Note: the PDK is modified. The flow below ran on ASAP7 with modified .lib files, in which the cells' delays, pin capacitances and power were randomly rescaled. The results are therefore not those of the original ASAP7. The other PDK files (.lef, .gds, wire RC) are unchanged.

[src/rtl/pcm_src_arbiter_if.sv]
// pcm_src_arbiter_if
// Bundles the producer lanes and the FIFO write port shared by the
// sample-rate-paced PCM arbiter.
//   master : the arbiter side (drives acks and the FIFO write port)
//   slave  : the environment side (producers and FIFO)
interface pcm_src_arbiter_if #(
   parameter int NUM_SRC = 4,
   parameter int DATA_W  = 16
);
   logic [NUM_SRC-1:0]        src_en;
   logic [NUM_SRC-1:0]        src_valid;
   logic [NUM_SRC*DATA_W-1:0] src_data;
   logic [NUM_SRC-1:0]        src_ack;
   logic                      fifo_full;
   logic                      fifo_wr;
   logic [DATA_W-1:0]         fifo_data;

   modport master (
      input  src_en, src_valid, src_data, fifo_full,
      output src_ack, fifo_wr, fifo_data
   );

   modport slave (
      output src_en, src_valid, src_data, fifo_full,
      input  src_ack, fifo_wr, fifo_data
   );
endinterface

[src/rtl/pcm_src_arbiter.sv]
// pcm_src_arbiter
// Shares one PCM FIFO write port between NUM_SRC producers. Every
// sample_tick opens one arbitration slot; the slot is resolved round-robin
// (searching upward from the source after the last grant) as soon as the
// FIFO can take a write, and the winning sample is written and acked in a
// single registered cycle. Ticks that land while a slot is still waiting
// are counted as overruns; slots with no eligible source count as underruns.
// Optional build macro: PCM_ZERO_FILL_EN -- an underrun slot writes a zero
// sample (no ack, grant unchanged) so the DAC cadence is kept; without it
// the slot is skipped.
module pcm_src_arbiter #(
   parameter int NUM_SRC = 4,
   parameter int DATA_W  = 16,
   parameter int CNT_W   = 16
) (
   input  logic                clk,
   input  logic                aclr,
   input  logic                sample_tick,
   pcm_src_arbiter_if.master   bus,
   output logic [2:0]          grant_id,
   output logic [CNT_W-1:0]    underrun_cnt,
   output logic [CNT_W-1:0]    overrun_cnt
);

   typedef enum logic [1:0] {IDLE, ARB, WRITE} state_t;

   localparam logic [3:0]       NS4     = 4'(NUM_SRC);
   localparam logic [2:0]       GRANT_0 = 3'(NUM_SRC - 1);
   localparam logic [CNT_W-1:0] CNT_MAX = {CNT_W{1'b1}};

   state_t              state_reg, state_next;
   logic                fifo_wr_reg, fifo_wr_next;
   logic [DATA_W-1:0]   fifo_data_reg, fifo_data_next;
   logic [NUM_SRC-1:0]  src_ack_reg, src_ack_next;
   logic [2:0]          grant_id_reg, grant_id_next;
   logic [CNT_W-1:0]    underrun_cnt_reg, underrun_cnt_next;
   logic [CNT_W-1:0]    overrun_cnt_reg, overrun_cnt_next;

   logic [NUM_SRC-1:0]  req;
   logic [DATA_W-1:0]   lane [NUM_SRC];
   logic                win_found;
   logic [2:0]          win_id;
   logic [DATA_W-1:0]   win_data;
   logic [NUM_SRC-1:0]  win_onehot;
   logic [3:0]          rr_idx;

   assign req = bus.src_valid & bus.src_en;

   // Unpack the sample lanes so the winner mux works on whole samples.
   generate
      for (genvar gi = 0; gi < NUM_SRC; gi++) begin : g_lane
         assign lane[gi] = bus.src_data[gi*DATA_W +: DATA_W];
      end
   endgenerate

   // Round-robin pick: walk offsets from NUM_SRC down to 1 so the nearest
   // eligible source after the last grant is the final (winning) assignment.
   always_comb begin
      win_found  = 1'b0;
      win_id     = grant_id_reg;
      win_data   = '0;
      win_onehot = '0;
      rr_idx     = '0;
      for (int k = NUM_SRC; k >= 1; k--) begin
         rr_idx = {1'b0, grant_id_reg} + 4'(k);
         if (rr_idx >= NS4) begin
            rr_idx = rr_idx - NS4;
         end
         for (int i = 0; i < NUM_SRC; i++) begin
            if ((rr_idx == 4'(i)) && req[i]) begin
               win_found     = 1'b1;
               win_id        = 3'(i);
               win_data      = lane[i];
               win_onehot    = '0;
               win_onehot[i] = 1'b1;
            end
         end
      end
   end

   // Next-state and registered-output logic for the slot FSM.
   always_comb begin
      state_next        = state_reg;
      fifo_wr_next      = 1'b0;
      fifo_data_next    = fifo_data_reg;
      src_ack_next      = '0;
      grant_id_next     = grant_id_reg;
      underrun_cnt_next = underrun_cnt_reg;
      overrun_cnt_next  = overrun_cnt_reg;
      case (state_reg)
         IDLE: begin
            if (sample_tick) begin
               state_next = ARB;
            end
         end
         ARB: begin
            // A tick here always collapses into the slot already waiting,
            // whether or not the FIFO releases in this same cycle.
            if (sample_tick && (overrun_cnt_reg != CNT_MAX)) begin
               overrun_cnt_next = overrun_cnt_reg + 1'b1;
            end
            if (!bus.fifo_full) begin
               if (win_found) begin
                  fifo_wr_next   = 1'b1;
                  fifo_data_next = win_data;
                  src_ack_next   = win_onehot;
                  grant_id_next  = win_id;
                  state_next     = WRITE;
               end else begin
                  if (underrun_cnt_reg != CNT_MAX) begin
                     underrun_cnt_next = underrun_cnt_reg + 1'b1;
                  end
`ifdef PCM_ZERO_FILL_EN
                  fifo_wr_next   = 1'b1;
                  fifo_data_next = '0;
                  state_next     = WRITE;
`else
                  state_next     = IDLE;
`endif
               end
            end
         end
         WRITE: begin
            // A tick seen during the write cycle is the pending slot.
            state_next = sample_tick ? ARB : IDLE;
         end
         default: begin
            state_next = IDLE;
         end
      endcase
   end

   // State and output registers; aclr clears everything at once.
   always_ff @(posedge clk or negedge aclr) begin
      if (!aclr) begin
         state_reg        <= IDLE;
         fifo_wr_reg      <= 1'b0;
         fifo_data_reg    <= '0;
         src_ack_reg      <= '0;
         grant_id_reg     <= GRANT_0;
         underrun_cnt_reg <= '0;
         overrun_cnt_reg  <= '0;
      end else begin
         state_reg        <= state_next;
         fifo_wr_reg      <= fifo_wr_next;
         fifo_data_reg    <= fifo_data_next;
         src_ack_reg      <= src_ack_next;
         grant_id_reg     <= grant_id_next;
         underrun_cnt_reg <= underrun_cnt_next;
         overrun_cnt_reg  <= overrun_cnt_next;
      end
   end

   assign bus.fifo_wr   = fifo_wr_reg;
   assign bus.fifo_data = fifo_data_reg;
   assign bus.src_ack   = src_ack_reg;
   assign grant_id      = grant_id_reg;
   assign underrun_cnt  = underrun_cnt_reg;
   assign overrun_cnt   = overrun_cnt_reg;

endmodule

[src/flat_wrapper.sv]
// flat-port wrapper written by rule: the top's interface ports become plain ports
module pcm_src_arbiter_flat 
#(
   parameter int NUM_SRC = 4,
   parameter int DATA_W  = 16,
   parameter int CNT_W   = 16
)
  (clk, aclr, sample_tick, grant_id, underrun_cnt, overrun_cnt, bus_src_en, bus_src_valid, bus_src_data, bus_fifo_full, bus_src_ack, bus_fifo_wr, bus_fifo_data);
  pcm_src_arbiter_if #(.NUM_SRC(NUM_SRC), .DATA_W(DATA_W)) bus_i ();
  input  logic clk;
  input  logic aclr;
  input  logic sample_tick;
  output logic [2:0] grant_id;
  output logic [CNT_W-1:0] underrun_cnt;
  output logic [CNT_W-1:0] overrun_cnt;
  input wire logic [$bits(bus_i.src_en)-1:0] bus_src_en;
  input wire logic [$bits(bus_i.src_valid)-1:0] bus_src_valid;
  input wire logic [$bits(bus_i.src_data)-1:0] bus_src_data;
  input wire logic [$bits(bus_i.fifo_full)-1:0] bus_fifo_full;
  output wire logic [$bits(bus_i.src_ack)-1:0] bus_src_ack;
  output wire logic [$bits(bus_i.fifo_wr)-1:0] bus_fifo_wr;
  output wire logic [$bits(bus_i.fifo_data)-1:0] bus_fifo_data;
  assign bus_i.src_en = bus_src_en;
  assign bus_i.src_valid = bus_src_valid;
  assign bus_i.src_data = bus_src_data;
  assign bus_i.fifo_full = bus_fifo_full;
  assign bus_src_ack = bus_i.src_ack;
  assign bus_fifo_wr = bus_i.fifo_wr;
  assign bus_fifo_data = bus_i.fifo_data;
  pcm_src_arbiter #(.NUM_SRC(NUM_SRC), .DATA_W(DATA_W), .CNT_W(CNT_W)) u_core (.clk(clk), .aclr(aclr), .sample_tick(sample_tick), .bus(bus_i), .grant_id(grant_id), .underrun_cnt(underrun_cnt), .overrun_cnt(overrun_cnt));
endmodule
[config.mk]
export PLATFORM = asap7
export DESIGN_NAME = pcm_src_arbiter_flat
export DESIGN_NICKNAME = d
export VERILOG_FILES = /design/src/rtl/pcm_src_arbiter_if.sv /design/src/rtl/pcm_src_arbiter.sv /design/src/flat_wrapper.sv
export SDC_FILE = /design/constraint.sdc
export NUM_CORES = 1
export LEC_CHECK = 0
export BC_NLDM_LIB_FILES = /design/modified/asap7sc7p5t_AO_RVT_FF_nldm_211120.lib /design/modified/asap7sc7p5t_INVBUF_RVT_FF_nldm_220122.lib /design/modified/asap7sc7p5t_OA_RVT_FF_nldm_211120.lib /design/modified/asap7sc7p5t_SIMPLE_RVT_FF_nldm_211120.lib /design/modified/asap7sc7p5t_SEQ_RVT_FF_nldm_220123.lib
export BUFFER_PORTS_ARGS = -buffer_cell BUFx2_ASAP7_75t_R
export CELL_PAD_IN_SITES_DETAIL_PLACEMENT = 1
export CELL_PAD_IN_SITES_GLOBAL_PLACEMENT = 1
export CORE_UTILIZATION = 47
export CORNER = BC
export CTS_CLUSTER_SIZE = 16
export DETAILED_ROUTE_END_ITERATION = 6
export PLACE_DENSITY_LB_ADDON = 0.1
export SLEW_MARGIN = 0
export SYNTH_ARGS = -nofsm -noshare
export SYNTH_HDL_FRONTEND = slang
export SYNTH_SLANG_ARGS = --single-unit
[constraint.sdc]
# times in ps, capacitances in fF
create_clock -name clk -period 390 [get_ports clk]
set_clock_uncertainty 15 [all_clocks]
set_input_delay 78 -clock clk [delete_from_list [all_inputs] [get_ports clk]]
set_output_delay 78 -clock clk [all_outputs]
set_load 2 [all_outputs]
[asap7_excerpts/config.mk]
# Excerpt of asap7/config.mk
# A value set with ?= is a default, which the design's own settings replace.
export DONT_USE_CELLS          = *x1p*_ASAP7* *xp*_ASAP7*
export DONT_USE_CELLS          += SDF* ICG*
export IO_PLACER_H             ?= M4
export IO_PLACER_V             ?= M5
export PLACE_DENSITY ?= 0.60
export MIN_ROUTING_LAYER       ?= M2
export MIN_CLK_ROUTING_LAYER   ?= M4
export MAX_ROUTING_LAYER       ?= M7
[asap7_excerpts/tech.lef]
# Excerpt of asap7/lef/asap7_tech_1x_201209.lef
LAYER M2
  TYPE ROUTING ;
  DIRECTION HORIZONTAL ;
  WIDTH 0.018 ;
  PITCH 0.045 0.036 ;
END M2
LAYER M3
  TYPE ROUTING ;
  DIRECTION VERTICAL ;
  PITCH 0.036 ;
  WIDTH 0.018 ;
END M3
LAYER M4
  TYPE ROUTING ;
  DIRECTION HORIZONTAL ;
  PITCH 0.048 ;
  WIDTH 0.024 ;
END M4
LAYER M5
  TYPE ROUTING ;
  DIRECTION VERTICAL ;
  PITCH 0.048 ;
  WIDTH 0.024 ;
END M5
LAYER M6
  TYPE ROUTING ;
  DIRECTION HORIZONTAL ;
  PITCH 0.064 ;
  WIDTH 0.032 ;
END M6
LAYER M7
  TYPE ROUTING ;
  DIRECTION VERTICAL ;
  PITCH 0.064 ;
  WIDTH 0.032 ;
  TYPE ROUTING ;
  DIRECTION VERTICAL ;
END M7
# Excerpt of asap7/lef/asap7sc7p5t_28_R_1x_220121a.lef
SITE asap7sc7p5t
  CLASS CORE ;
  SIZE 0.054 BY 0.270 ;
END asap7sc7p5t
[asap7_excerpts/setRC.tcl]
# Excerpt of asap7/setRC.tcl
# kohm/um and fF/um, for estimates until the routed wires are extracted.
set_layer_rc -layer M2 -resistance 4.62311E-02 -capacitance 1.84542E-01
set_layer_rc -layer M3 -resistance 3.63251E-02 -capacitance 1.53955E-01
set_layer_rc -layer M4 -resistance 2.03083E-02 -capacitance 1.89434E-01
set_layer_rc -layer M5 -resistance 1.93005E-02 -capacitance 1.71593E-01
set_layer_rc -layer M6 -resistance 1.18619E-02 -capacitance 1.76146E-01
set_layer_rc -layer M7 -resistance 1.25311E-02 -capacitance 1.47030E-01
set_wire_rc -signal -resistance 3.23151E-02 -capacitance 1.73323E-01
set_wire_rc -clock -resistance 5.13971E-02 -capacitance 1.44549E-01
[asap7_excerpts/modified/cells.lib]
/* modified .lib (not the original values) */
/* An excerpt, not the whole library; the values are the modified ones that the flow read. It holds,
   for a selection of cell families, the type with the most instances after synthesis of the first
   run. It also covers part of the worst setup path after layout of the first run. Delay tables are
   given for some arcs of that path, cut to the rows and columns near its slews and loads. Of an
   arc's conditions, only those that set its delay on the path are kept. Further tables are
   examples, with their first few index points only. All files have the units and conditions of the
   first. Everything else is left out. */
/* /design/modified/asap7sc7p5t_AO_RVT_FF_nldm_211120.lib (modified) */
library (asap7sc7p5t_AO_RVT_FF_nldm_211120) {
  delay_model : table_lookup;
  capacitive_load_unit (1,ff);
  leakage_power_unit : "1pW";
  time_unit : "1ps";
  voltage_unit : "1V";
  input_threshold_pct_fall : 50;
  input_threshold_pct_rise : 50;
  nom_voltage : 0.77;
  output_threshold_pct_fall : 50;
  output_threshold_pct_rise : 50;
  slew_lower_threshold_pct_fall : 10;
  slew_lower_threshold_pct_rise : 10;
  slew_upper_threshold_pct_fall : 90;
  slew_upper_threshold_pct_rise : 90;
  lu_table_template (delay_template_7x7_x1) {
    variable_1 : input_net_transition;
    variable_2 : total_output_net_capacitance;
  }
  power_lut_template (power_template_7x7_x1) {
    variable_1 : input_transition_time;
    variable_2 : total_output_net_capacitance;
  }
  cell (AO21x1_ASAP7_75t_R) {
    area : 0.08748;
    leakage_power () {
      value : 63.1516;
    }
    pin (Y) {
      direction : output;
      function : "(A1 * A2) + (B)";
      internal_power () {
        related_pin : "B";
        when : "(!A1 * !A2)";
        rise_power (power_template_7x7_x1) {
          index_1 ("5, 10");
          index_2 ("0.72, 1.44, 2.88");
          values ( \
            "0.139511, 0.146074, 0.151766", \
            "0.132812, 0.138212, 0.144104" \
          );
        }
      }
    }
    pin (A1) {
      direction : input;
      capacitance : 0.551807;
      rise_capacitance : 0.551807;
      fall_capacitance : 0.544321;
    }
    pin (A2) {
      direction : input;
      capacitance : 0.564414;
      rise_capacitance : 0.564414;
      fall_capacitance : 0.564261;
    }
    pin (B) {
      direction : input;
      capacitance : 0.564672;
      rise_capacitance : 0.557868;
      fall_capacitance : 0.564672;
    }
  }
  cell (AOI21x1_ASAP7_75t_R) {
    area : 0.11664;
    pin (Y) {
      direction : output;
      function : "(!A1 * !B) + (!A2 * !B)";
      timing () {
        related_pin : "B";
        timing_sense : negative_unate;
        timing_type : combinational;
        when : "(A1 * !A2)";
        cell_fall (delay_template_7x7_x1) {
          index_1 ("10, 20, 40, 80");
          index_2 ("0.72, 1.44");
          values ( \
            "5.71, 7.1474", \
            "7.19576, 9.05828", \
            "9.12366, 11.5786", \
            "11.6618, 14.8307" \
          );
        }
      }
    }
    pin (A1) {
      direction : input;
      capacitance : 1.10341;
      rise_capacitance : 1.08872;
      fall_capacitance : 1.10341;
    }
    pin (A2) {
      direction : input;
      capacitance : 0.969895;
      rise_capacitance : 0.969068;
      fall_capacitance : 0.969895;
    }
    pin (B) {
      direction : input;
      capacitance : 1.10504;
      rise_capacitance : 1.10504;
      fall_capacitance : 1.10283;
    }
  }
}
/* /design/modified/asap7sc7p5t_INVBUF_RVT_FF_nldm_220122.lib (modified) */
library (asap7sc7p5t_INVBUF_RVT_FF_nldm_211120) {
  lu_table_template (delay_template_7x7_x1) {
    variable_1 : input_net_transition;
    variable_2 : total_output_net_capacitance;
  }
  cell (BUFx2_ASAP7_75t_R) {
    area : 0.0729;
    leakage_power () {
      value : 104.374;
    }
    pin (Y) {
      direction : output;
      function : "A";
    }
    pin (A) {
      direction : input;
      capacitance : 0.582812;
      rise_capacitance : 0.582812;
      fall_capacitance : 0.582473;
    }
  }
  cell (BUFx3_ASAP7_75t_R) {
    area : 0.08748;
    pin (Y) {
      direction : output;
      function : "A";
      timing () {
        related_pin : "A";
        timing_sense : positive_unate;
        timing_type : combinational;
        cell_rise (delay_template_7x7_x1) {
          index_1 ("5, 10, 20, 40");
          index_2 ("11.52, 23.04");
          values ( \
            "17.8311, 26.3656", \
            "19.0663, 27.6021", \
            "21.2966, 29.8351", \
            "24.416, 32.9167" \
          );
        }
      }
    }
    pin (A) {
      direction : input;
      capacitance : 0.700448;
      rise_capacitance : 0.7003;
      fall_capacitance : 0.700448;
    }
  }
  cell (INVx1_ASAP7_75t_R) {
    area : 0.04374;
    leakage_power () {
      value : 30.6592;
    }
    pin (Y) {
      direction : output;
      function : "!A";
      timing () {
        related_pin : "A";
        timing_sense : negative_unate;
        timing_type : combinational;
        cell_rise (delay_template_7x7_x1) {
          index_1 ("5, 10, 20");
          index_2 ("0.72, 1.44");
          values ( \
            "4.89066, 6.75026", \
            "6.28242, 8.33379", \
            "8.25202, 10.9769" \
          );
        }
      }
    }
    pin (A) {
      direction : input;
      capacitance : 0.717902;
      rise_capacitance : 0.717862;
      fall_capacitance : 0.717902;
    }
  }
}
/* /design/modified/asap7sc7p5t_OA_RVT_FF_nldm_211120.lib (modified) */
library (asap7sc7p5t_OA_RVT_FF_nldm_211120) {
  lu_table_template (delay_template_7x7_x1) {
    variable_1 : input_net_transition;
    variable_2 : total_output_net_capacitance;
  }
  power_lut_template (power_template_7x7_x1) {
    variable_1 : input_transition_time;
    variable_2 : total_output_net_capacitance;
  }
  cell (OA211x2_ASAP7_75t_R) {
    area : 0.11664;
    pin (Y) {
      direction : output;
      function : "(A1 * B * C) + (A2 * B * C)";
      timing () {
        related_pin : "C";
        timing_sense : positive_unate;
        timing_type : combinational;
        when : "(A1 * A2 * B)";
        cell_fall (delay_template_7x7_x1) {
          index_1 ("10, 20");
          index_2 ("1.44, 2.88");
          values ( \
            "19.7827, 21.7959", \
            "22.0464, 24.063" \
          );
        }
      }
    }
    pin (A1) {
      direction : input;
      capacitance : 0.470814;
      rise_capacitance : 0.466876;
      fall_capacitance : 0.470814;
    }
    pin (A2) {
      direction : input;
      capacitance : 0.496265;
      rise_capacitance : 0.495958;
      fall_capacitance : 0.496265;
    }
    pin (B) {
      direction : input;
      capacitance : 0.380205;
      rise_capacitance : 0.380205;
      fall_capacitance : 0.374353;
    }
    pin (C) {
      direction : input;
      capacitance : 0.389117;
      rise_capacitance : 0.389117;
      fall_capacitance : 0.382054;
    }
  }
  cell (OA21x2_ASAP7_75t_R) {
    area : 0.10206;
    leakage_power () {
      value : 165.75;
    }
    pin (Y) {
      direction : output;
      function : "(A1 * B) + (A2 * B)";
      internal_power () {
        related_pin : "B";
        when : "(!A1 * A2)";
        rise_power (power_template_7x7_x1) {
          index_1 ("5, 10");
          index_2 ("1.44, 2.88, 5.76");
          values ( \
            "0.165825, 0.173499, 0.182051", \
            "0.161319, 0.168484, 0.17749" \
          );
        }
      }
    }
    pin (A1) {
      direction : input;
      capacitance : 0.537971;
      rise_capacitance : 0.530804;
      fall_capacitance : 0.537971;
    }
    pin (A2) {
      direction : input;
      capacitance : 0.564186;
      rise_capacitance : 0.564186;
      fall_capacitance : 0.564126;
    }
    pin (B) {
      direction : input;
      capacitance : 0.553599;
      rise_capacitance : 0.553599;
      fall_capacitance : 0.547449;
    }
  }
}
/* /design/modified/asap7sc7p5t_SIMPLE_RVT_FF_nldm_211120.lib (modified) */
library (asap7sc7p5t_SIMPLE_RVT_FF_nldm_250407) {
  lu_table_template (delay_template_7x7) {
    variable_1 : input_net_transition;
    variable_2 : total_output_net_capacitance;
  }
  cell (AND2x2_ASAP7_75t_R) {
    area : 0.08748;
    cell_leakage_power : 99.6146;
    leakage_power () {
      value : 99.6146;
    }
    pin (Y) {
      direction : output;
      function : "(A * B)";
    }
    pin (A) {
      direction : input;
      capacitance : 0.531595;
      rise_capacitance : 0.531595;
      fall_capacitance : 0.520982;
    }
    pin (B) {
      direction : input;
      capacitance : 0.54239;
      rise_capacitance : 0.541571;
      fall_capacitance : 0.54239;
    }
  }
  cell (AND5x1_ASAP7_75t_R) {
    area : 0.11664;
    pin (Y) {
      direction : output;
      function : "(A * B * C * D * E)";
      timing () {
        related_pin : "B";
        timing_sense : positive_unate;
        timing_type : combinational;
        cell_rise (delay_template_7x7) {
          index_1 ("20, 40");
          index_2 ("5.76, 11.52");
          values ( \
            "34.3428, 46.931", \
            "37.2336, 49.8748" \
          );
        }
      }
    }
    pin (A) {
      direction : input;
      capacitance : 0.531834;
      rise_capacitance : 0.530079;
      fall_capacitance : 0.531834;
    }
    pin (B) {
      direction : input;
      capacitance : 0.489777;
      rise_capacitance : 0.489777;
      fall_capacitance : 0.480254;
    }
    pin (C) {
      direction : input;
      capacitance : 0.488448;
      rise_capacitance : 0.488448;
      fall_capacitance : 0.478076;
    }
    pin (D) {
      direction : input;
      capacitance : 0.488146;
      rise_capacitance : 0.488146;
      fall_capacitance : 0.477205;
    }
    pin (E) {
      direction : input;
      capacitance : 0.526781;
      rise_capacitance : 0.526781;
      fall_capacitance : 0.515023;
    }
  }
  cell (NAND2x1_ASAP7_75t_R) {
    area : 0.08748;
    cell_leakage_power : 87.6274;
    leakage_power () {
      value : 87.6274;
    }
    pin (Y) {
      direction : output;
      function : "(!A) + (!B)";
      timing () {
        related_pin : "B";
        timing_sense : negative_unate;
        timing_type : combinational;
        cell_rise (delay_template_7x7) {
          index_1 ("40, 80");
          index_2 ("0.72, 1.44");
          values ( \
            "13.9962, 17.8395", \
            "19.1621, 24.2227" \
          );
        }
      }
    }
    pin (A) {
      direction : input;
      capacitance : 1.08977;
      rise_capacitance : 1.08977;
      fall_capacitance : 1.05576;
    }
    pin (B) {
      direction : input;
      capacitance : 1.09136;
      rise_capacitance : 1.08973;
      fall_capacitance : 1.09136;
    }
  }
  cell (NOR2x1_ASAP7_75t_R) {
    area : 0.08748;
    cell_leakage_power : 48.1665;
    leakage_power () {
      value : 48.1665;
    }
    pin (Y) {
      direction : output;
      function : "(!A * !B)";
    }
    pin (A) {
      direction : input;
      capacitance : 1.10033;
      rise_capacitance : 1.06328;
      fall_capacitance : 1.10033;
    }
    pin (B) {
      direction : input;
      capacitance : 1.11523;
      rise_capacitance : 1.11523;
      fall_capacitance : 1.11325;
    }
  }
  cell (NOR2x2_ASAP7_75t_R) {
    area : 0.1458;
    pin (Y) {
      direction : output;
      function : "(!A * !B)";
      timing () {
        related_pin : "B";
        timing_sense : negative_unate;
        timing_type : combinational;
        cell_fall (delay_template_7x7) {
          index_1 ("40, 80");
          index_2 ("5.76, 11.52, 23.04");
          values ( \
            "15.7037, 22.4044, 33.2406", \
            "20.2979, 29.1392, 42.6471" \
          );
        }
      }
    }
    pin (A) {
      direction : input;
      capacitance : 2.12939;
      rise_capacitance : 2.05917;
      fall_capacitance : 2.12939;
    }
    pin (B) {
      direction : input;
      capacitance : 2.24885;
      rise_capacitance : 2.24885;
      fall_capacitance : 2.24458;
    }
  }
  cell (OR3x1_ASAP7_75t_R) {
    area : 0.08748;
    cell_leakage_power : 84.4558;
    leakage_power () {
      value : 84.4558;
    }
    pin (Y) {
      direction : output;
      function : "(A) + (B) + (C)";
    }
    pin (A) {
      direction : input;
      capacitance : 0.490271;
      rise_capacitance : 0.490271;
      fall_capacitance : 0.48935;
    }
    pin (B) {
      direction : input;
      capacitance : 0.45989;
      rise_capacitance : 0.451095;
      fall_capacitance : 0.45989;
    }
    pin (C) {
      direction : input;
      capacitance : 0.484701;
      rise_capacitance : 0.474872;
      fall_capacitance : 0.484701;
    }
  }
  cell (OR4x1_ASAP7_75t_R) {
    area : 0.10206;
    pin (Y) {
      direction : output;
      function : "(A) + (B) + (C) + (D)";
      timing () {
        related_pin : "D";
        timing_sense : positive_unate;
        timing_type : combinational;
        cell_rise (delay_template_7x7) {
          index_1 ("5, 10");
          index_2 ("5.76, 11.52, 23.04");
          values ( \
            "19.3021, 30.9903, 54.2561", \
            "20.4986, 32.1898, 55.4613" \
          );
        }
      }
    }
    pin (A) {
      direction : input;
      capacitance : 0.492698;
      rise_capacitance : 0.492698;
      fall_capacitance : 0.491535;
    }
    pin (B) {
      direction : input;
      capacitance : 0.460234;
      rise_capacitance : 0.451608;
      fall_capacitance : 0.460234;
    }
    pin (C) {
      direction : input;
      capacitance : 0.459251;
      rise_capacitance : 0.44975;
      fall_capacitance : 0.459251;
    }
    pin (D) {
      direction : input;
      capacitance : 0.472832;
      rise_capacitance : 0.462503;
      fall_capacitance : 0.472832;
    }
  }
  cell (TIEHIx1_ASAP7_75t_R) {
    area : 0.04374;
    cell_leakage_power : 0.579447;
    leakage_power () {
      value : 0.579447;
    }
    pin (H) {
      direction : output;
      function : "1";
    }
  }
  cell (XNOR2x2_ASAP7_75t_R) {
    area : 0.16038;
    cell_leakage_power : 114.23;
    leakage_power () {
      value : 114.23;
    }
    pin (Y) {
      direction : output;
      function : "(A * B) + (!A * !B)";
      timing () {
        related_pin : "A";
        timing_sense : non_unate;
        timing_type : combinational;
        cell_rise (delay_template_7x7) {
          index_1 ("5, 10, 20");
          index_2 ("1.44, 2.88, 5.76");
          values ( \
            "15.7588, 17.4821, 20.5759", \
            "16.6369, 18.3643, 21.455", \
            "18.1738, 19.8989, 22.9976" \
          );
        }
      }
    }
    pin (A) {
      direction : input;
      capacitance : 0.85497;
      rise_capacitance : 0.849906;
      fall_capacitance : 0.85497;
    }
    pin (B) {
      direction : input;
      capacitance : 0.801329;
      rise_capacitance : 0.801329;
      fall_capacitance : 0.725391;
    }
  }
}
/* /design/modified/asap7sc7p5t_SEQ_RVT_FF_nldm_220123.lib (modified) */
library (asap7sc7p5t_SEQ_RVT_FF_nldm_220123) {
  lu_table_template (delay_template_7x7) {
    variable_1 : input_net_transition;
    variable_2 : total_output_net_capacitance;
  }
  power_lut_template (passive_power_template_7x1) {
    variable_1 : input_transition_time;
  }
  cell (DFFASRHQNx1_ASAP7_75t_R) {
    area : 0.37908;
    leakage_power () {
      value : 194.484;
    }
    pin (QN) {
      direction : output;
      function : "IQN";
      timing () {
        related_pin : "CLK";
        timing_sense : non_unate;
        timing_type : rising_edge;
        cell_rise (delay_template_7x7) {
          index_1 ("10, 20");
          index_2 ("11.52, 23.04");
          values ( \
            "51.8066, 73.3089", \
            "53.6997, 75.2024" \
          );
        }
      }
    }
    pin (CLK) {
      direction : input;
      capacitance : 0.427679;
      rise_capacitance : 0.427679;
      fall_capacitance : 0.427514;
      internal_power () {
        when : "(!D * !RESETN * !SETN * !QN)";
        rise_power (passive_power_template_7x1) {
          index_1 ("5, 10");
          values ( \
            "0.464955, 0.458227" \
          );
        }
      }
    }
    pin (D) {
      direction : input;
      capacitance : 0.529915;
      rise_capacitance : 0.529915;
      fall_capacitance : 0.527434;
    }
    pin (RESETN) {
      direction : input;
      capacitance : 0.682473;
      rise_capacitance : 0.682473;
      fall_capacitance : 0.680258;
    }
    pin (SETN) {
      direction : input;
      capacitance : 0.989791;
      rise_capacitance : 0.987793;
      fall_capacitance : 0.989791;
    }
    ff (IQN,IQNN) {
      clear : "!SETN";
      clocked_on : "CLK";
      next_state : "!D";
      preset : "!RESETN";
    }
  }
}
Results with the modified .lib:
# Use of the excerpt's cells after synthesis of the first run
# cell_type count total_area_um2
set synth_cells_by_type {}
lappend synth_cells_by_type {OA21x2 65 6.634}
lappend synth_cells_by_type {INVx1 64 2.799}
lappend synth_cells_by_type {DFFASRHQNx1 57 21.608}
lappend synth_cells_by_type {AO21x1 50 4.374}
lappend synth_cells_by_type {BUFx2 32 2.333}
lappend synth_cells_by_type {NAND2x1 31 2.712}
lappend synth_cells_by_type {OR3x1 25 2.187}
lappend synth_cells_by_type {AND2x2 21 1.837}
lappend synth_cells_by_type {XNOR2x2 20 3.208}
lappend synth_cells_by_type {AOI21x1 20 2.333}
lappend synth_cells_by_type {OA211x2 20 2.333}
lappend synth_cells_by_type {OR4x1 16 1.633}
lappend synth_cells_by_type {BUFx3 7 0.612}
lappend synth_cells_by_type {NOR2x1 7 0.612}
lappend synth_cells_by_type {AND5x1 2 0.233}
lappend synth_cells_by_type {NOR2x2 1 0.146}
lappend synth_cells_by_type {TIEHIx1 1 0.044}
lappend synth_cells_by_type {{other types (21)} 164 20.587}
lappend synth_cells_by_type {total 603 76.224}

# Slew, load and delay along the final worst setup path of the first run
# Extracted parasitics: loads include the wires, and delays are computed at the effective capacitance, not at the whole load.
dict set report layout_launch {
  path_type {reg-to-reg}
  launch_clock_arrival_ps 37.6
}
# cell_type pins edge_in_out wire_delay_in_ps input_transition_ps load_fF cell_delay_ps t_out_ps
set layout_path_arcs {}
lappend layout_path_arcs {DFFASRHQNx1 CLK->QN rise->rise 0.0 11.6 14.34 55.5 93.1}
lappend layout_path_arcs {NOR2x2 B->Y rise->fall 2.7 69.4 17.44 32.4 128.3}
lappend layout_path_arcs {NAND2x1 B->Y fall->rise 0.5 48.8 0.81 15.6 144.4}
lappend layout_path_arcs {BUFx3 A->Y rise->rise 0.1 17.0 12.62 19.7 164.1}
lappend layout_path_arcs {AND5x1 B->Y rise->rise 0.6 25.9 2.03 27.0 191.7}
lappend layout_path_arcs {AND3x1 C->Y rise->rise 0.2 15.6 0.75 14.7 206.5}
lappend layout_path_arcs {OR4x1 D->Y rise->rise 0.1 7.3 7.82 23.7 230.3}
lappend layout_path_arcs {BUFx3 A->Y rise->rise 0.8 39.2 12.37 22.7 253.9}
lappend layout_path_arcs {AOI21x1 B->Y rise->fall 2.2 26.5 1.04 8.7 264.9}
lappend layout_path_arcs {OA211x2 C->Y fall->fall 0.1 19.9 0.68 21.0 285.9}
lappend layout_path_arcs {AO222x2 C2->Y fall->fall 0.1 6.6 0.56 24.2 310.1}
dict set report layout_capture {
  arrival_ps 310.2
  required_time_ps 408.9
  setup_slack_ps 98.8
}

Results with the modified .lib:
==> impl_metrics.json, run 1 <==
{
  "drt-total-wl_um": 2380,
  "min_path_type": "register to register",
  "postSynthCellCount": 603,
  "synth.distinct_cells": 38,
  "holdBufCountCts": 0,
  "syn_avg_cell_area_um2": 0.126,
  "finalNonFillerCells": 865,
  "maxCapViolCount": 0,
  "cts_buffers": 9,
  "cts_max_level": 3,
  "p_leak_uw": 0.0584,
  "finalSetupTns_ps": 0,
  "hold_violations": 0,
  "cts_setup_buffers": 0,
  "fin_nets": 844,
  "antenna_cells": 0,
  "clk_pin_slew_ps": 12,
  "end_kind": "register",
  "critPathLaunchType": "register",
  "drtIter0Drc": 296,
  "routedWlPerCell_um": 2.75,
  "r2r-start": "u_core.grant_id[0]$_DFFE_PN1P_",
  "layout_common_cells": "133 x BUFx2, 65 x OA21x2, 64 x INVx1, 57 x DFFASRHQNx1, 57 x TIEHIx1",
  "tightest_slew_ps": 149,
  "worstHoldStart": "u_core.overrun_cnt[15]$_DFFE_PN0P_",
  "maxSlewViolCount": 0,
  "timing.fmax_mhz": 3430,
  "first_pass_iters": 4,
  "max-clock-path-buffers": 2,
  "grt_max_degree": 58,
  "die_area_um2": 217,
  "layout_commonest_cell": "BUFx2",
  "postCtsResizedCells": 0,
  "core_um2": 158,
  "final.min_clock_period_ps": 291,
  "yosysTopAreaCell": "DFFASRHQNx1",
  "clockRootBuffer": "BUFx4",
  "synth-seq-cells": 57,
  "cp_slowest_cell": "DFFASRHQNx1",
  "clk_latency_ps": 38,
  "reg2reg_slack_ps": 99,
  "drive_gt1_share_pct": 40.8,
  "ys_seq_area_share_pct": 28.3,
  "cpMostUsedCell": "BUFx3",
  "worstRegToRegCells": 10,
  "dpl.hpwl_um": 1690,
  "rsz0062_at_grt": "no",
  "synth_area_um2": 76.2,
  "crit_required_ps": 409,
  "timing.final.crit_share_pct": 74.7,
  "crit_arrival_ps": 310,
  "area_growth_syn_to_layout_pct": 18.0,
  "grtUsageTotal_pct": 13.2,
  "max_stage_delay_ps": 56,
  "min_to": "u_core.overrun_cnt[15]$_DFFE_PN0P_",
  "cts_sinks": 57,
  "synth_top_area_share_pct": 28.3,
  "die_w_um": 14.7,
  "vias": 7335,
  "maxSlewHeadroom_pct": 53.3,
  "setup_viol": 0,
  "ys_warn_count": 1,
  "ys_top_cells_by_area": "DFFASRHQNx1 28%, OA21x2 8.7%, AO221x1 6.5%",
  "num_io_pins": 132,
  "globalRouteOverflowTotal": 0,
  "port_buffers": 130,
  "r2r_end": "u_core.bus.fifo_data[0]$_DFFE_PN0P_",
  "die_height_um": 14.7,
  "path_max_fanout": 21,
  "placedCellCount": 849,
  "viasPerCell": 8.48,
  "cts_tree": "done",
  "whs_path_depth": 1,
  "crit_chain": "NOR2x2 > NAND2x1 > BUFx3 > AND5x1 > AND3x1 > OR4x1 > BUFx3 > AOI21x1 > OA211x2 > AO222x2",
  "worstSetupPathType": "register to register",
  "first_global_vias": 6842,
  "drc": 0,
  "finalWeightedCongestion": 0.617,
  "grt_pass1_wl_um": 3610,
  "initial_core_util_pct": 48.4,
  "ant_nets": 0,
  "peakVddDrop_mv": 3.15,
  "rows": 46,
  "status": "completed",
  "power_density_nw_per_um2": 16000
}
-- cell usage after synthesis, drive strengths merged --
master	n
NAND2	33
XNOR2	21
AO32	27
AOI22	10
TIELO	1
OAI21	13
AND4	11
TIEHI	1
AO221	34
OA22	3
OA21	65
OR4	16
AND2	22
AOI21	20
AO222	9
OA211	20
DFFASRHQN	57
AND3	18
OAI22	11
NAND3	2
OR2	11
OR3	25
OR5	2
NOR2	8
INV	67
AO31	1
BUF	43
AND5	2
AO21	50
-- cell type report --
type                            instances  area [µm²]
Sequential cell                        57        21.6
Multi-Input combinational cell        434        48.0
Clock inverter                          1      0.0583
Tie cell                               58        2.54
Clock buffer                           15        1.60
Tap cell                               92        2.68
Fill cell                            1220        67.7
Timing Repair Buffer                  141        10.4
Inverter                               67        2.99
-- how the worst max path moves through the flow --
| stage | from | to | slack, ps |
|---|---|---|---|
| floorplan | bus_src_valid[2] | u_core.underrun_cnt[10]$_DFFE_PN0P_ | 142 |
| global placement | bus_src_valid[1] | u_core.bus.fifo_data[0]$_DFFE_PN0P_ | 88 |
| detailed placement | bus_src_valid[1] | u_core.bus.fifo_data[0]$_DFFE_PN0P_ | 86 |
| CTS | u_core.grant_id[0]$_DFFE_PN1P_ | u_core.bus.fifo_data[0]$_DFFE_PN0P_ | 101 |
| global route | u_core.grant_id[0]$_DFFE_PN1P_ | u_core.bus.fifo_data[0]$_DFFE_PN0P_ | 93 |
| finish | u_core.grant_id[0]$_DFFE_PN1P_ | u_core.bus.fifo_data[0]$_DFFE_PN0P_ | 99 |
-- critical path, delay by kind of cell, from the launching register on --
family	cells	cell delay, ps
DFF	1	56
AOI/OAI and AO/OA	3	54
and+or+nand+nor	5	113
buffers and inverters	2	42
-- per-layer routing --
layer | global-route usage [%] | wire [µm] | vias to the layer above
M7 | 0 | 0 | -
M6 | 0 | 0 | 0
M5 | 3.34 | 85 | 2
M4 | 3.78 | 332 | 108
M3 | 27.7 | 1170 | 732
M2 | 29.4 | 786 | 3955
M1 | - | - | 2538
-- per-stage QoR --
step	hold WS, ps	power, µW	utilization, %	cell area [µm²]	worst slack (ps)
CTS	11.9	1430	57.1	89.9	101
finish	11.5	1440	57.1	89.9	98.8
global route	13.0	1480	57.1	89.9	92.9
detailed placement	11.7	1280	56.0	88.3	86.4
floorplan	9.90	1140	-	78.7	142
global placement	11.5	1270	56.0	88.3	88.2
-- kinds of logic after synthesis --
| group | share of synthesized area (%) |
|---|---|
| buffers and inverters | 8.55 |
| AO/OA/AOI/OAI | 40.1 |
| other | 0.115 |
| AND/OR/NAND/NOR | 18.4 |
| XOR/XNOR | 4.44 |
| flip-flops | 28.3 |
-- power by group --
group | internal [µW] | leakage, µW | switching [µW] | total, µW
registers | 399 | 0.00677 | 58.1 | 457
logic | 426 | 0.0502 | 402 | 828
clock network | 72.9 | 0.00150 | 80.1 | 153
No activity file was read; power rests on OpenSTA's default activity.
==> inputs of run 2 (changes only) <==
- ABC_AREA: not set -> 1
- CORE_UTILIZATION: 47 -> 39
- clock period: 390 -> 250 ps (I/O delays scaled with it)
Results with the modified .lib:
==> run 2 against run 1 <==
- cell area increased by 15%
- sequential cell count did not move
- via count rose by 7.2%
- area after synthesis is 14% higher
- core utilization fell by 9.2 points
- clock-buffer cell count is 4 lower
- largest cell class unchanged
- power rose by 63%
- largest power group unchanged
- critical endpoint is now u_core.underrun_cnt[2]$_DFFE_PN0P_
- worst hold slack got worse by 0.98 ps
- clock power up 45%
==> impl_metrics.json, run 2 <==
{
  "grt_pass1_wl_um": 4110,
  "path_max_fanout": 11,
  "grt_max_degree": 43,
  "ys_seq_area_share_pct": 24.9,
  "timing.final.ws_setup_ps": 9.78,
  "area_growth_syn_to_layout_pct": 19.5,
  "ys_warn_count": 1,
  "wl_m4_um": 249,
  "drtIter0Drc": 108,
  "postCtsResizedCells": 0,
  "post-route-util_pct": 47.9,
  "whs_path_depth": 2,
  "fin_nets": 1042,
  "finalSetupTns_ps": 0,
  "maxSlewHeadroom_pct": 62.5,
  "worstRegToRegCells": 10,
  "port_buffers": 130,
  "max-clock-path-buffers": 2,
  "ys_top_cells_by_area": "DFFASRHQNx1 25%, OA21x2 13%, OAI21x1 11%",
  "maxSlewViolCount": 0,
  "maxCapViolCount": 0,
  "cts_sinks": 57,
  "tightest_slew_ps": 120,
  "grtUsageTotal_pct": 11.5,
  "place_ws_ps": 14.9,
  "die_w_um": 16.9,
  "peakVddDrop_mv": 5.32,
  "synth-seq-cells": 57,
  "die_area_um2": 286,
  "postSynthCellCount": 767,
  "dpl.hpwl_um": 2070,
  "timing.fmax_mhz": 4160,
  "clk_pin_slew_ps": 14,
  "crit_arrival_ps": 254,
  "ant_nets": 0,
  "layout_commonest_cell": "INVx1",
  "finalNonFillerCells": 1078,
  "power_density_nw_per_um2": 22600,
  "min_to": "u_core.state_reg[0]$_DFFE_PN0P_",
  "status": "completed",
  "hold_violations": 0,
  "first_pass_iters": 5,
  "end_kind": "register",
  "final.min_clock_period_ps": 240,
  "min_path_type": "primary input to register",
  "reg2reg_slack_ps": 10,
  "timing.final.crit_share_pct": 96.1,
  "drt-total-wl_um": 2680,
  "critPathLaunchType": "register",
  "cts_buffers": 9,
  "placedCellCount": 1063,
  "first_global_vias": 7731,
  "clk_latency_ps": 39,
  "worstSetupPathType": "register to register",
  "synth_ff_type": "DFFASRHQNx1",
  "synth.distinct_cells": 40,
  "routedWlPerCell_um": 2.49,
  "cts_max_level": 3,
  "core_um2": 217,
  "rows": 54,
  "rsz0062_at_grt": "no",
  "r2r-start": "u_core.grant_id[1]$_DFFE_PN1P_",
  "p_leak_uw": 0.0726,
  "m3WireLength_um": 1340,
  "num_io_pins": 132,
  "antenna_cells": 0,
  "cts_setup_buffers": 0,
  "crit_required_ps": 264,
  "globalRouteOverflowTotal": 0,
  "layout_common_cells": "138 x INVx1, 130 x BUFx2, 109 x OA21x2, 83 x OAI21x1, 69 x AO21x1",
  "r2r_end": "u_core.underrun_cnt[2]$_DFFE_PN0P_",
  "finalWeightedCongestion": 0.590,
  "async_reset_ff_share_pct": 100,
  "synth_area_um2": 86.8,
  "n_fill_cell": 1652,
  "initial_core_util_pct": 40.1,
  "die_height_um": 16.9,
  "clockRootBuffer": "BUFx4",
  "synth.most_common_cell": "INVx1",
  "m2_length_um": 997,
  "worstHoldStart": "bus_fifo_full",
  "syn_avg_cell_area_um2": 0.113,
  "cts_tree": "done",
  "vias": 7865,
  "synth_top_area_share_pct": 24.9,
  "synth_common_cells": "138 x INVx1, 109 x OA21x2, 83 x OAI21x1",
  "setup_viol": 0,
  "yosysTopAreaCell": "DFFASRHQNx1",
  "viasPerCell": 7.30,
  "drive_gt1_share_pct": 36.0,
  "holdBufCountCts": 0,
  "drc": 0
}
run 2: cell types whose count changed after synthesis, moves of 25 or more:
cell / previous run / this run
AO221x1: 34 / 4
AO32x1: 27 / 2
AOI21x1: 20 / 58
INVx1: 64 / 138
NOR2x1: 7 / 33
OA21x2: 65 / 109
OAI21x1: 13 / 83
run 2: worst max path at each step:
stage,end,startpoint,depth (start not counted)
6_report,u_core.underrun_cnt[2]$_DFFE_PN0P_,u_core.grant_id[1]$_DFFE_PN1P_,10
5_1_grt,u_core.bus.fifo_data[12]$_DFFE_PN0P_,u_core.grant_id[0]$_DFFE_PN1P_,10
4_1_cts,u_core.bus.fifo_data[12]$_DFFE_PN0P_,u_core.grant_id[0]$_DFFE_PN1P_,10
3_5_place_dp,u_core.bus.fifo_data[12]$_DFFE_PN0P_,u_core.grant_id[0]$_DFFE_PN1P_,10
3_3_place_gp,u_core.bus.fifo_data[12]$_DFFE_PN0P_,u_core.grant_id[0]$_DFFE_PN1P_,10
2_1_floorplan,u_core.underrun_cnt[14]$_DFFE_PN0P_,bus_src_valid[2],9
run 2: per-layer routing:
layer	vias up	part of all wire [%]	global-route usage (%)
M1	2903	-	-
M2	4377	37	25.2
M3	499	50	24.6
M4	86	9.3	2.57
M5	0	3.4	3.04
M6	0	0	0
M7	-	0	0
run 2: cell families (layout without fill, tap and decap cells):
| group | after synthesis | count (layout) | share of synthesized area, % |
|---|---|---|---|
| AOI/OAI and AO/OA | 348 | 348 | 43.5 |
| xor gates and xnor gates | 13 | 13 | 2.40 |
| buffers and inverters | 183 | 330 | 11.4 |
| DFF | 57 | 57 | 24.9 |
| other | 2 | 58 | 0.101 |
| and+or+nand+nor | 164 | 164 | 17.7 |
run 2: through the flow:
step                      hold WS, ps  cell area, µm²  total power [µW]
after floorplan                  9.65            89.2              1870
after global placement           10.5             102              2110
after detailed placement         10.7             102              2130
after CTS                        8.74             104              2360
after global routing             7.55             104              2440
final                            10.6             104              2350
run 2: critical path, stage by stage (launching register included):
cell and delay, ps:
DFFASRHQNx1 42, BUFx6f 18, INVx8 6, NOR2x2 15
NAND2x1 21, NAND2x1 12, OR4x2 30, NOR3x1 14
BUFx3 19, AND2x2 14, XOR2x2 17
run 2: area by class of cell:
type,instances,area [µm²],share of cell area (%)
clock inverters,4,0.262,0.253
tie cells,58,2.54,2.45
clock buffers,11,1.24,1.19
flip-flops and latches,57,21.6,20.8
repair buffers,172,13.3,12.8
inverters,143,6.44,6.21
multi-input cells,525,55.2,53.2
well taps,108,3.15,3.04
run 2: power by group:
part           leakage (µW)  switching (µW)  internal, µW
Combinational        0.0648             829           652
Sequential          0.00647            71.1           571
Clock               0.00131             126          95.8
==> inputs of run 3 (changes only) <==
- SETUP_SLACK_MARGIN: not set -> 50.0
Results with the modified .lib:
==> run 3 against run 2 <==
- worst hold slack worse by 0.34 ps
- die area stayed put
- maximum frequency is 13% higher
- sequential cell count stayed put
- final cell count is 2.4% higher
- wire length is 1.8% higher
- register-to-register slack better by 28 ps
==> impl_metrics.json, run 3 (same netlist as run 2, synthesis figures left out) <==
{
  "grt_max_degree": 46,
  "tightest_slew_ps": 128,
  "cts_tree": "done",
  "timing.final.crit_share_pct": 85.0,
  "finalNonFillerCells": 1104,
  "max-clock-path-buffers": 2,
  "peakVddDrop_mv": 5.10,
  "placed_cell_area_um2": 102,
  "routedWlPerCell_um": 2.47,
  "dpl.hpwl_um": 2010,
  "viasPerCell": 7.21,
  "worstSetupPathType": "register to register",
  "critPathLaunchType": "register",
  "ant_nets": 0,
  "min_path_type": "primary input to register",
  "placedCellCount": 1056,
  "vias": 7965,
  "layout_commonest_cell": "INVx1",
  "first_pass_iters": 3,
  "power_uw": 2530,
  "grt_pass1_wl_um": 4150,
  "holdBufCountCts": 0,
  "die_height_um": 16.9,
  "area_growth_syn_to_layout_pct": 25.4,
  "antenna_cells": 0,
  "path_max_fanout": 6,
  "whs_path_depth": 2,
  "layout_common_cells": "132 x INVx1, 131 x BUFx2, 109 x OA21x2, 83 x OAI21x1, 69 x AO21x1",
  "p_leak_uw": 0.0798,
  "port_buffers": 130,
  "finalWeightedCongestion": 0.570,
  "end_kind": "register",
  "maxSlewViolCount": 0,
  "cts_buffers": 9,
  "maxSlewHeadroom_pct": 59.9,
  "status": "completed",
  "core_um2": 217,
  "drive_gt1_share_pct": 40.1,
  "fin_nets": 1067,
  "reg2reg_slack_ps": 38,
  "final.min_clock_period_ps": 212,
  "crit_required_ps": 263,
  "rsz0062_at_grt": "yes",
  "first_global_vias": 7656,
  "num_io_pins": 132,
  "initial_core_util_pct": 40.1,
  "cts_max_level": 3,
  "rows": 54,
  "hold_violations": 0,
  "timing.fmax_mhz": 4710,
  "setup_viol": 0,
  "clk_pin_slew_ps": 12,
  "crit_arrival_ps": 226,
  "drt-total-wl_um": 2730,
  "power_density_nw_per_um2": 23300,
  "clockRootBuffer": "BUFx4",
  "clk_latency_ps": 40,
  "maxCapViolCount": 0,
  "die_w_um": 16.9,
  "die_area_um2": 286,
  "final_area_um2": 109,
  "drc": 0,
  "worstRegToRegCells": 11,
  "grtUsageTotal_pct": 11.6,
  "globalRouteOverflowTotal": 0,
  "drtIter0Drc": 112,
  "cts_sinks": 57,
  "finalSetupTns_ps": 0
}
==> run 3: cell types whose count changed in the layout (fill, tap and decap cells not counted), sizes merged <==
cell  delta
BUF     +26
==> run 3: worst max-delay path, cell delays in order, from the launching register on <==
cell and delay [ps]:
DFFASRHQNx1 32, BUFx6f 16, INVx8 7, NOR2x2 12, NAND2x2 16, NAND2x2 9, OR4x2 30, OAI21x1 17
BUFx6f 16, BUFx6f 12, NAND2x1 8, OAI21x1 4
==> run 3: path summary, 6_finish.rpt <==
kind | end | start
setup / recovery | u_core.bus.fifo_data[13]$_DFFE_PN0P_ | u_core.grant_id[1]$_DFFE_PN1P_
hold / removal | u_core.state_reg[0]$_DFFE_PN0P_ | bus_fifo_full
setup reg to reg | u_core.bus.fifo_data[13]$_DFFE_PN0P_ | u_core.grant_id[1]$_DFFE_PN1P_
hold reg to reg | u_core.bus.fifo_data[2]$_DFFE_PN0P_ | u_core.bus.fifo_data[2]$_DFFE_PN0P_
max in group asynchronous | u_core.overrun_cnt[4]$_DFFE_PN0P_ | aclr
min in group asynchronous | u_core.overrun_cnt[3]$_DFFE_PN0P_ | aclr
==> run 3: layer usage <==
| layer | vias up | GRT usage, % | routed length, µm |
|---|---|---|---|
| M1 | 2953 | - | - |
| M2 | 4414 | 25.9 | 1010 |
| M3 | 509 | 24.4 | 1370 |
| M4 | 89 | 2.48 | 245 |
| M5 | 0 | 3.53 | 107 |
| M6 | 0 | 0 | 0 |
| M7 | - | 0 | 0 |
==> run 3: area by class of cell <==
type / instances / area, µm²
clock buffer: 14 / 1.78
clock inverter: 2 / 0.117
fill: 1654 / 108
inverter: 143 / 6.56
multi-input combinational: 525 / 56.7
sequential: 57 / 21.6
tap: 108 / 3.15
tie: 58 / 2.54
timing repair buffer: 195 / 16.2
timing repair inverter: 2 / 0.131
==> run 3: what timing repair did <==
item / CTS / global route
gates resized for setup: 23 / 13
setup buffers: 21 / 9
setup endpoints to repair: 40 / 39
cloned: 1 / 1
pin swaps: 10 / 13
==> run 3: where the power goes <==
part	total [µW]	internal, µW	switching, µW
logic	1640	735	904
clock network	265	134	131
registers	630	571	59.4
==> run 3: stage by stage <==
| stage | hold slack (ps) | util [%] | setup slack (ps) |
|---|---|---|---|
| global placement | 10.5 | 47.3 | 15.3 |
| floorplan | 9.65 | - | 34.9 |
| finish | 10.2 | 50.2 | 37.6 |
| CTS | 8.47 | 49.6 | 43.7 |
| global route | 7.24 | 50.2 | 34.3 |
| detailed placement | 10.6 | 47.3 | 12.4 |
